==> config.mk <==
export PLATFORM = asap7
export DESIGN_NAME = mem_wb_stage
export DESIGN_NICKNAME = d
export VERILOG_FILES = /design/src/rtl/mem_wb_stage.sv
export SDC_FILE = /design/constraint.sdc
export NUM_CORES = 1
export LEC_CHECK = 0
export BUFFER_PORTS_ARGS = -buffer_cell BUFx3_ASAP7_75t_R
export CAP_MARGIN = 20
export CORE_MARGIN = 1
export CORE_UTILIZATION = 54
export CORNER = BC
export CTS_CLUSTER_DIAMETER = 50
export CTS_CLUSTER_SIZE = 28
export DETAILED_ROUTE_END_ITERATION = 16
export MAX_ROUTING_LAYER = M5
export PLACE_DENSITY = 0.85
export SLEW_MARGIN = 10
export SYNTH_ARGS = -nofsm -noshare
export SYNTH_HDL_FRONTEND = slang
export SYNTH_SLANG_ARGS = --single-unit
==> constraint.sdc <==
# times in ps, capacitances in fF
create_clock -name clk -period 270 [get_ports clk]
set_input_delay 67.5 -clock clk [delete_from_list [all_inputs] [get_ports clk]]
set_output_delay 67.5 -clock clk [all_outputs]
set_load 2 [all_outputs]
==> src/rtl/mem_wb_stage.sv <==
// Memory stage and MEM/WB pipeline register: runs the data-memory access over a
// variable-latency req/ack handshake, stalls upstream while busy, registers writeback.
module mem_wb_stage #(
    parameter int TMO_CYCLES = 16
) (
    input  logic        clk,
    input  logic        rst_n,
    input  logic [31:0] alui,
    input  logic [31:0] wdi,
    input  logic [31:0] pcp4i,
    input  logic [4:0]  rdi,
    input  logic        regwi,
    input  logic        memwi,
    input  logic [1:0]  resrci,
    output logic        dm_req,
    output logic        dm_we,
    output logic [31:0] dm_addr,
    output logic [31:0] dm_wdata,
    input  logic [31:0] dm_rdata,
    input  logic        dm_ack,
    output logic        stall,
    output logic [31:0] resulto,
    output logic [4:0]  rdo,
    output logic        regwo,
    output logic        err
);

    localparam logic [7:0] TMO_LAST = 8'(TMO_CYCLES - 1);

    typedef enum logic {IDLE = 1'b0, BUSY = 1'b1} state_t;

    state_t      state, state_nxt;
    logic [7:0]  cnt;

    logic [31:0] addr_p1, wdata_p1, pcp4_p1;
    logic        we_p1, regw_p1;
    logic [4:0]  rd_p1;
    logic [1:0]  resrc_p1;

    logic        access, misal, req_ok, tmo_hit, latch_en, err_set;
    logic [31:0] res_nxt;
    logic [4:0]  rd_nxt;
    logic        regw_nxt;

    function automatic logic [31:0] wb_sel(input logic [1:0]  sel,
                                           input logic [31:0] alu,
                                           input logic [31:0] ld,
                                           input logic [31:0] pcp4);
        case (sel)
            2'b00:   return alu;
            2'b01:   return ld;
            2'b10:   return pcp4;
            default: return '0;
        endcase
    endfunction

    // A store that also selects load data is still a store; only alignment gates the request.
    assign access  = memwi | (resrci == 2'b01);
    assign misal   = access & (alui[1:0] != 2'b00);
    assign req_ok  = access & ~misal;
    assign tmo_hit = (state == BUSY) & ~dm_ack & (cnt == TMO_LAST);

    always_ff @(posedge clk or negedge rst_n) begin
        if (!rst_n) state <= IDLE;
        else        state <= state_nxt;
    end

    always_comb begin
        state_nxt = state;
        case (state)
            IDLE: if (req_ok && !dm_ack)   state_nxt = BUSY;
            BUSY: if (dm_ack || tmo_hit)   state_nxt = IDLE;
        endcase
    end

    always_comb begin
        dm_req   = 1'b0;
        dm_we    = 1'b0;
        dm_addr  = '0;
        dm_wdata = '0;
        stall    = 1'b0;
        latch_en = 1'b0;
        err_set  = 1'b0;
        res_nxt  = '0;
        rd_nxt   = '0;
        regw_nxt = 1'b0;
        case (state)
            IDLE: begin
                dm_req   = req_ok;
                dm_we    = memwi & req_ok;
                dm_addr  = {alui[31:2], 2'b00};
                dm_wdata = wdi;
                if (misal) begin
                    err_set = 1'b1;
                end else if (req_ok && !dm_ack) begin
                    stall    = 1'b1;
                    latch_en = 1'b1;
                end else begin
                    res_nxt  = wb_sel(resrci, alui, dm_rdata, pcp4i);
                    rd_nxt   = rdi;
                    regw_nxt = regwi;
                end
            end
            BUSY: begin
                dm_req   = 1'b1;
                dm_we    = we_p1;
                dm_addr  = addr_p1;
                dm_wdata = wdata_p1;
                stall    = ~dm_ack & ~tmo_hit;
                err_set  = tmo_hit;
                if (dm_ack) begin
                    res_nxt  = wb_sel(resrc_p1, addr_p1, dm_rdata, pcp4_p1);
                    rd_nxt   = rd_p1;
                    regw_nxt = regw_p1;
                end
            end
        endcase
        // Drop the request the instant reset asserts, even mid-access.
        if (!rst_n) begin
            dm_req = 1'b0;
            dm_we  = 1'b0;
            stall  = 1'b0;
        end
    end

    always_ff @(posedge clk or negedge rst_n) begin
        if (!rst_n)             cnt <= '0;
        else if (state == BUSY) cnt <= cnt + 8'd1;
        else                    cnt <= '0;
    end

    // Request capture: held stable for the whole BUSY period
    always_ff @(posedge clk) begin
        if (latch_en) begin
            addr_p1  <= {alui[31:2], 2'b00};
            wdata_p1 <= wdi;
            pcp4_p1  <= pcp4i;
            we_p1    <= memwi;
            rd_p1    <= rdi;
            regw_p1  <= regwi;
            resrc_p1 <= resrci;
        end
    end

    // MEM/WB register
    always_ff @(posedge clk or negedge rst_n) begin
        if (!rst_n) begin
            resulto <= '0;
            rdo     <= '0;
            regwo   <= 1'b0;
            err     <= 1'b0;
        end else begin
            resulto <= res_nxt;
            rdo     <= rd_nxt;
            regwo   <= regw_nxt;
            err     <= err | err_set;
        end
    end

endmodule

[Word-level counts from Yosys, hierarchy flattened]
Cells that the tools add are included.
Operators by class
  add/sub/neg operators: 1
  $mul: 0
  div/mod/pow operators: 0
  order comparisons: 0
  equality and inequality tests: 5
  shift operators: 0
  muxes and demuxes: 30
  bitwise operators: 12
  reduce and logical (&&, ||, !) cells: 6
Operators by type and width (count)
  $pmux 32 s2: 3
  $pmux 32 s3: 2
  $mux 32: 3
  $mux 5: 3
  $pmux 1 s2: 6
  $mux 1: 11
  $pmux 5 s2: 1
  $add 8x1->8 const B: 1
  $eq 8x4->1 const B: 1
  $mux 8: 1
  $and 1x1->1: 6
  $eq 2x1->1 const B: 2
  $eq 2x2->1 const B: 2
  $logic_not 2->1: 2
  $not 1->1: 4
  $or 1x1->1: 2
  $reduce_bool 2->1: 1
  $logic_and 1x1->1: 1
  $logic_not 1->1: 1
  $logic_or 1x1->1: 1
Word-level totals
  flip-flop bits (word level): 151
  bits in latches: 0
  RAM bits: 0
  bits in read-only memories: 0
  input bits: 140
  output and inout bits: 106
  logic and storage cells: 67
  memories: 0

[Logic depth before layout (Yosys ltp)]
Gate-level depths: netlist (run 1).
  word-level depth: 10
  gate-level depth with buffers: 8

[Worst setup path before layout (run 1)]
Ideal clock, no wire load.
  path kind: input port to output port
  start point: in resrci[1]
  end point: out stall
  arrival: 170.2 ps
  required time: 202.5 ps
  slack: 32.3 ps
  stages: 6
  buffers on the path: 1
  cells stage by stage: INVx3 -> AOI21x1 -> OR4x1 -> BUFx3 -> OAI21x1 -> AND2x2
On the way
  longest elaborated chain between the ends: 10
RTL lines
  start: declaration: RTL line 14  | input logic [1:0] resrci,
  $eq 2x1->1 *: RTL line 58  | assign access = memwi | (resrci == 2'b01);
  $or 1x1->1 *: RTL line 58
  $and 1x1->1: RTL line 59  | assign misal = access & (alui[1:0] != 2'b00);
  $not 1->1: RTL line 60  | assign req_ok = access & ~misal;
  $and 1x1->1: RTL line 60
  $logic_and 1x1->1: RTL line 95  | end else if (req_ok && !dm_ack) begin
  $mux 1: RTL line 95
  $mux 1 *: RTL line 93  | if (misal) begin
  $pmux 1 s2 *: RTL line 87  | case (state)
  $mux 1 *: RTL line 119  | if (!rst_n) begin
  end: declaration: RTL line 21  | output logic stall,
Mark *: on every way between the ends. The rest lies on a longest branch, timed or not.

[Worst setup path after layout (run 1)]
  start point: reg cnt[2]
  end point: out stall
On the way
  longest elaborated chain between the ends: 6
RTL lines
  start: declaration: RTL line 33  | logic [7:0] cnt;
  start signal: assignment: RTL line 128  | else if (state == BUSY) cnt <= cnt + 8'd1;
  $eq 8x4->1: RTL line 61  | assign tmo_hit = (state == BUSY) & ~dm_ack & (cnt == TMO_LAST);
  $and 1x1->1: RTL line 61
  $not 1->1: RTL line 109  | stall = ~dm_ack & ~tmo_hit;
  $and 1x1->1: RTL line 109
  $pmux 1 s2: RTL line 87
  $mux 1: RTL line 119
No other way between the ends.

==> results of run 1 <==
critical path: cells and delay by family (launching register included):
kind	cells	cell delay, ps
AOI/OAI and AO/OA	1	9
and+or+nand+nor	4	80
buffers and inverters	1	13
DFF	1	44
Yosys cell counts:
library cell,count,area share [%]
AND5x1,1,0.10
BUFx3,9,0.68
AO221x1,1,0.13
AOI21x1,2,0.20
INVx3,1,0.063
AO22x1,62,7.0
AO32x1,39,3.9
INVx1,80,3.0
DFFHQNx1,103,26
TIELOx1,1,0.038
OR4x1,1,0.088
AND2x2,79,5.9
INVx2,1,0.050
AO21x1,166,12
OA211x2,2,0.20
OA21x2,37,3.2
BUFx6f,6,0.75
BUFx2,62,3.9
TIEHIx1,1,0.038
NOR2x1,100,7.5
AND3x1,6,0.45
AND2x4,1,0.13
NAND2x1,63,4.7
OAI21x1,32,3.2
DFFASRHQNx1,48,16
OR2x2,6,0.45
XOR2x2,2,0.28
OR3x1,3,0.23
per-layer routing:
| layer | part of all wire, % | vias up | track usage, % |
|---|---|---|---|
| M1 | - | 3572 | - |
| M2 | 34 | 4832 | 26.2 |
| M3 | 48 | 731 | 23.9 |
| M4 | 14 | 127 | 5.42 |
| M5 | 4.3 | 0 | 3.70 |
| M6 | 0 | 0 | - |
| M7 | 0 | - | - |
logic make-up after synthesis:
logic type             after synthesis  share of synthesized area, %
AO/OA/AOI/OAI                      341                          30.3
AND/OR/NAND/NOR                    260                          19.6
buffers and inverters              159                          8.41
flip-flops                         151                          41.4
XOR/XNOR                             2                         0.275
other                                2                        0.0750
how the worst max path moves through the flow:
stage | to | cells past startpoint | slack (ps) | startpoint
4_1_cts | stall | 6 | -6 | cnt[1]
3_5_place_dp | addr_p1[27] | 7 | 18 | resrci[1]
2_1_floorplan | stall | 6 | 32 | resrci[1]
5_1_grt | stall | 6 | -12 | cnt[2]
6_report | stall | 6 | -6 | cnt[2]
3_3_place_gp | addr_p1[27] | 7 | 20 | resrci[1]
area by class of cell:
class,instances,area [um^2]
timing repair buffer,274,25.4
sequential,151,48.2
clock inverter,11,1.56
tap,108,3.15
inverter,82,3.63
clock buffer,21,4.91
fill,1113,65.6
tie,50,2.19
multi-input combinational,603,58.7
power by group:
part | switching (mW) | internal, mW | total [mW]
clock network | 0.383 | 0.554 | 0.936
registers | 0.123 | 1.00 | 1.13
logic | 0.384 | 0.459 | 0.843
repair_timing:
item | 4_1_cts | 5_1_grt
gates resized for setup | 15 | 10
setup endpoints to repair | 49 | 48
cloned | 1 | 2
pin swaps | 3 | 0
setup buffers | 6 | 1
state kept, by name, indices dropped and copies added, names as in the netlist:
signal and count:
err 1, state 1, cnt 8, rdo 5, regwo 1, regw_p1 1
pcp4_p1 32, rd_p1 5, resrc_p1 2, we_p1 1, wdata_p1 32, resulto 32
addr_p1 30
==> results by group, run 1 <==
Final layout
  – Design Area, Final: 148 um^2
  – Fraction of layout cells with a size suffix above 1: a little under two fifths
  – Non-filler cells, final: 1300
  – Nets: 1319
  – Ant diodes: 0
  – Commonest non-fill, non-tap cells in the layout: BUFx3, AO21x1, DFFHQNx1
  – Final core utilization: between 60% and 70%
  – Area grow syn2layout: 26.7%
  – Most common cell after layout, fill and taps aside: BUFx3

Timing
  – Final hold viol count: 0
  – Max-slew violations: 0
  – Max Clk Rate: about 3.6 GHz
  – Worst Skew: ~3.5 ps
  – RSZ-0062 raised after global routing: yes
  – Final Hold Slack: between 10 and 15 ps
  – Relative slew slack: between 40% and 50%
  – Final setup viols: 8
  – Setup TNS Final: -14.0 ps
  – Final worst path period need: approximately 280 ps
  – Slew @ Worst Pin: roughly 170 ps
  – Period utilization: 102%
  – Setup ws final: -6.10 ps

Worst setup path
  – Reg-to-Reg End: resulto[0]
  – Reg2Reg Setup Slack: approximately 38 ps
  – Crit path arrival time: approximately 210 ps
  – Crit-path max FO: 2
  – Required time of the critical path: about 200 ps
  – R2R depth: 7
  – Worst path slowest cell: DFFASRHQNx1
  – Setup crit end kind: primary output
  – Crit path largest cell delay: around 44 ps
  – Worst setup SP type: flip-flop
  – R2R Path Start: state
  – CP Class: flip-flop to primary output
  – Crit path cell chain: OR3x2, NOR2x1, AND5x2, OAI21x1, AND2x2, BUFx6f

Synthesis
  – Register area share after synthesis: between 40% and 50%
  – Yosys cell types: 28
  – Post-Syn Area per Cell: roughly 0.13 um^2
  – Synthesis-stage register bit count: about 150
  – Yosys warnings: 1
  – Synthesized area: ~120 um^2
  – Synthesized instance count: slightly above 900

Clock tree
  – Root Buffer: BUFx4
  – H-tree level count: 4
  – Worst-Skew Late Latency: a little over 60 ps
  – Cts bufs inserted: 17
  – Clk sinks: roughly 150
  – Clock-pin slew on the worst setup and hold paths: roughly 13 ps
  – CTS tree: built
  – Max clock buf depth: 2
  – Hold-fix buffers, CTS: 0

Status
  – Outcome: finished with violations
  – Violated checks: setup timing

Routing
  – Antenna Nets Post-Route: 0
  – Remaining DRCs: 0
  – WL M4: a little under 400 um
  – Drt wl/cell: about 2.1 um
  – Drt pass-1 iters: 4
  – M3 wire len: around 1300 um
  – Routed via count: 9262
  – DR iter-0 viols: 200
  – Final wirelength: approximately 2800 um
  – Via-to-Cell Ratio: 7.12
  – WL M2: 938 um

GRT
  – Total track usage: ~16%
  – Vias in the first global route: roughly 8800
  – First-pass GRT wire length: 4370 um
  – Largest net degree at the start of global routing: ~100
  – GR Overflow Total: 0

Placement
  – Pre-CTS setup slack: about 18 ps
  – Dpl cell area: about 140 um^2
  – GPL Wtd Cong: 0.610
  – Placed cell count: approximately 1300
  – HPWL Detailed: 1930 um
  – Port Buffers: about 240

Floorplan
  – Die extent in y: 16.7 um
  – Initial Util: between 50 and 60%
  – Die W: 16.7 um
  – I/O Pins: 246
  – Die area: roughly 280 um^2
  – Core area: about 210 um^2
  – # rows: 54

Job
  – MaxCap Viol Count: 0

Min path
  – Hold Crit Class: input port to asynchronous set/reset pin

Pwr
  – Peak supply drop: between 7 and 8 mV
  – PD cells: 19700 mW/mm^2
  – Power Total: approximately 2.9 mW
  – Leakage: 85.7 nW
No activity file was read; power rests on OpenSTA's default activity.
==> inputs of run 2 (changes only) <==
- clock period: 270 -> 300 ps (I/O delays scaled with it)
==> results by group, run 2 (synthesized netlist as in run 1, its figures left out) <==
Status
  – Outcome: finished clean (was finished with violations)

Routing
  – DR iter-0 viols: 265 (was 200)
  – Drt wl/cell: 2.13 um (about the same)
  – Antenna Nets Post-Route: 0 (unchanged)
  – Routed via count: 9128 (was 9262)
  – Via-to-Cell Ratio: 7.07 (was 7.12)
  – Remaining DRCs: 0 (unchanged)
  – Drt pass-1 iters: 4 (unchanged)
  – Final wirelength: 2750 um (was 2770 um)

Placement
  – Port Buffers: 243 (unchanged)
  – HPWL Detailed: 1910 um (was 1930 um)
  – Pre-CTS setup slack: 38.4 ps (was 17.5 ps)
  – GPL Wtd Cong: 0.627 (was 0.610)

GRT
  – M4 Use GR: 5.47% (was 5.42%)
  – GR Util M2: 25.6% (was 26.2%)
  – GR Overflow Total: 0 (unchanged)
  – Vias in the first global route: 8549 (was 8792)
  – Gr busiest metal: M2 (unchanged)
  – Total track usage: 15.5% (was 15.7%)
  – Largest net degree at the start of global routing: 101 (unchanged)
  – M3 usage: 23.3% (was 23.9%)
  – First-pass GRT wire length: 4290 um (was 4370 um)

Final layout
  – Fillers: 1107 (was 1113)
  – Seq. cell area: 48.2 um^2 (unchanged)
  – Most common cell after layout, fill and taps aside: BUFx3 (unchanged)
  – Fraction of layout cells with a size suffix above 1: 36.3% (was 36.7%)
  – Nets: 1310 (was 1319)
  – Biggest registers after layout: pcp4_p1: 32 flops, resulto: 32 flops, wdata_p1: 32 flops (unchanged)
  – Commonest non-fill, non-tap cells in the layout: BUFx3, AO21x1, DFFHQNx1 (unchanged)
  – Area grow syn2layout: 25.1% (was 26.7%)
  – Ant diodes: 0 (unchanged)
  – Multi-input gate area: 58.7 um^2 (unchanged)

Worst setup path
  – CP dominant cell by count: BUFx6f
  – CP Class: flip-flop to primary output (unchanged)
  – R2R Path Start: state (unchanged)
  – Worst setup SP type: flip-flop (unchanged)
  – Worst path slowest cell: DFFASRHQNx1 (unchanged)
  – Crit path largest cell delay: 42 ps (was 44 ps)
  – Reg-to-Reg End: addr_p1[25] (was resulto[0])
  – Reg2Reg Setup Slack: 32 ps (was 38 ps)
  – Crit path arrival time: 216 ps (was 209 ps)
  – Required time of the critical path: 225 ps (was 203 ps)
  – Crit path cell chain: BUFx6f, BUFx6f, NOR2x1, AO21x1, BUFx3 (was OR3x2, NOR2x1, AND5x2, OAI21x1, AND2x2, BUFx6f)
  – Setup crit end kind: primary output (unchanged)
  – R2R depth: 6 (was 7)
  – Crit-path max FO: 43 (was 2)

Job
  – MaxCap Viol Count: 0 (unchanged)

Pwr
  – Sw power: 0.804 mW (was 0.890 mW)
  – Register share of total power: 39.4% (was 38.8%)
  – Power Total: 2.57 mW (was 2.91 mW)
  – Gate power share: 29.2% (was 29.0%)
  – Sw Ratio: 31.3% (was 30.6%)
  – Clock Power Share: 31.4% (was 32.2%)
  – Leakage: 82.6 nW (was 85.7 nW)
  – Peak supply drop: 6.38 mV (was 7.14 mV)
  – PD cells: 17600 mW/mm^2 (was 19700 mW/mm^2)
  – Internal: 1.76 mW (was 2.02 mW)

Clock tree
  – Max clock buf depth: 2 (unchanged)
  – Clock-pin slew on the worst setup and hold paths: 13 ps (about the same)
  – Worst-Skew Late Latency: 62 ps (about the same)
  – CTS tree: built (unchanged)
  – H-tree level count: 4 (unchanged)
  – Root Buffer: BUFx4 (unchanged)
  – Clk sinks: 151 (unchanged)
  – Hold-fix buffers, CTS: 0 (unchanged)
  – Cts bufs inserted: 17 (unchanged)

Timing
  – Final hold viol count: 0 (unchanged)
  – Setup ws final: 9.23 ps (was -6.10 ps)
  – RSZ-0062 raised after global routing: no (was yes)
  – Relative slew slack: 18.7% (was 47.4%)
  – Slew @ Worst Pin: 260 ps (was 168 ps)
  – Setup TNS Final: 0 ps (was -14.0 ps)
  – Final worst path period need: ~290 ps
  – Worst Skew: 3.75 ps (was 3.50 ps)
  – Max Clk Rate: roughly 3.4 GHz
  – Period utilization: between 90% and 100%
  – Max-slew violations: 0 (unchanged)
  – Final setup viols: 0 (was 8)

Floorplan
  – # rows: 54 (unchanged)
  – Initial Util: 54.7% (unchanged)
  – Core area: 213 um^2 (unchanged)
  – I/O Pins: 246 (unchanged)
  – Die extent in y: 16.7 um (unchanged)
  – Die W: 16.7 um (unchanged)
  – Die area: 279 um^2 (unchanged)

Min path
  – Hold Crit Class: input port to asynchronous set/reset pin (unchanged)
-- run 2: cell count changes in the layout (fill, tap and decap cells not counted), moves of 2 or more --
cell,before,now
BUFx12,1,3
BUFx12f,4,0
BUFx24,3,1
BUFx6f,12,8
CKINVDCx6p67,0,2
INVx3,3,1
-- run 2: cell type report --
| class | instances | area share [%] |
|---|---|---|
| tie cells | 50 | 1.50 |
| multi-input cells | 603 | 40.2 |
| clock buffers | 21 | 3.09 |
| clock inverters | 11 | 1.27 |
| flip-flops and latches | 151 | 33.1 |
| inverters | 82 | 2.49 |
| well taps | 108 | 2.16 |
| repair buffers | 265 | 16.2 |
-- run 2: what timing repair did --
| action | in CTS | in global routing |
|---|---|---|
| gates resized for setup | 2 | 0 |
| pin swaps | 1 | 2 |
| setup endpoints to repair | 5 | 1 |
| setup buffers | 3 | 1 |
-- run 2: metrics by stage --
stage	std cells	hold slack (ps)	util, %	cell area [um^2]
2_1_floorplan	963	43.1	-	119
3_3_place_gp	1255	44.1	65.1	139
3_5_place_dp	1255	44.3	65.1	139
4_1_cts	1290	15.2	68.3	146
5_1_grt	1291	13.6	68.4	146
6_report	1291	15.7	68.4	146
-- run 2: worst max-delay path by stage --
| stage | startpoint | to | cells after the start |
|---|---|---|---|
| final | state | dm_addr[27] | 5 |
| after global routing | state | dm_addr[23] | 5 |
| after CTS | cnt[2] | stall | 6 |
| after detailed placement | resrci[1] | addr_p1[25] | 7 |
| after global placement | resrci[1] | addr_p1[25] | 7 |
| after floorplan | resrci[1] | stall | 6 |
-- run 2: critical path: cells and delay by family, from the launching register on --
kind | cells | cell delay, ps
AOI/OAI and AO/OA | 1 | 18
buffers and inverters | 3 | 55
DFF | 1 | 42
and+or+nand+nor | 1 | 14
-- run 2: power groups by stage --
stage          Sequential (mW)  Clock (mW)  Combinational [mW]
6_report                  1.01       0.805               0.751
5_1_grt                   1.02       0.833               0.782
4_1_cts                   1.01       0.810               0.747
3_5_place_dp              1.03           0               0.742
3_3_place_gp              1.03           0               0.734
2_1_floorplan             1.02           0               0.557
-- run 2: routing by layer --
layer	up-vias	wire length (um)
M7	-	0
M6	0	0
M5	0	129
M4	128	379
M3	725	1280
M2	4721	963
M1	3554	-
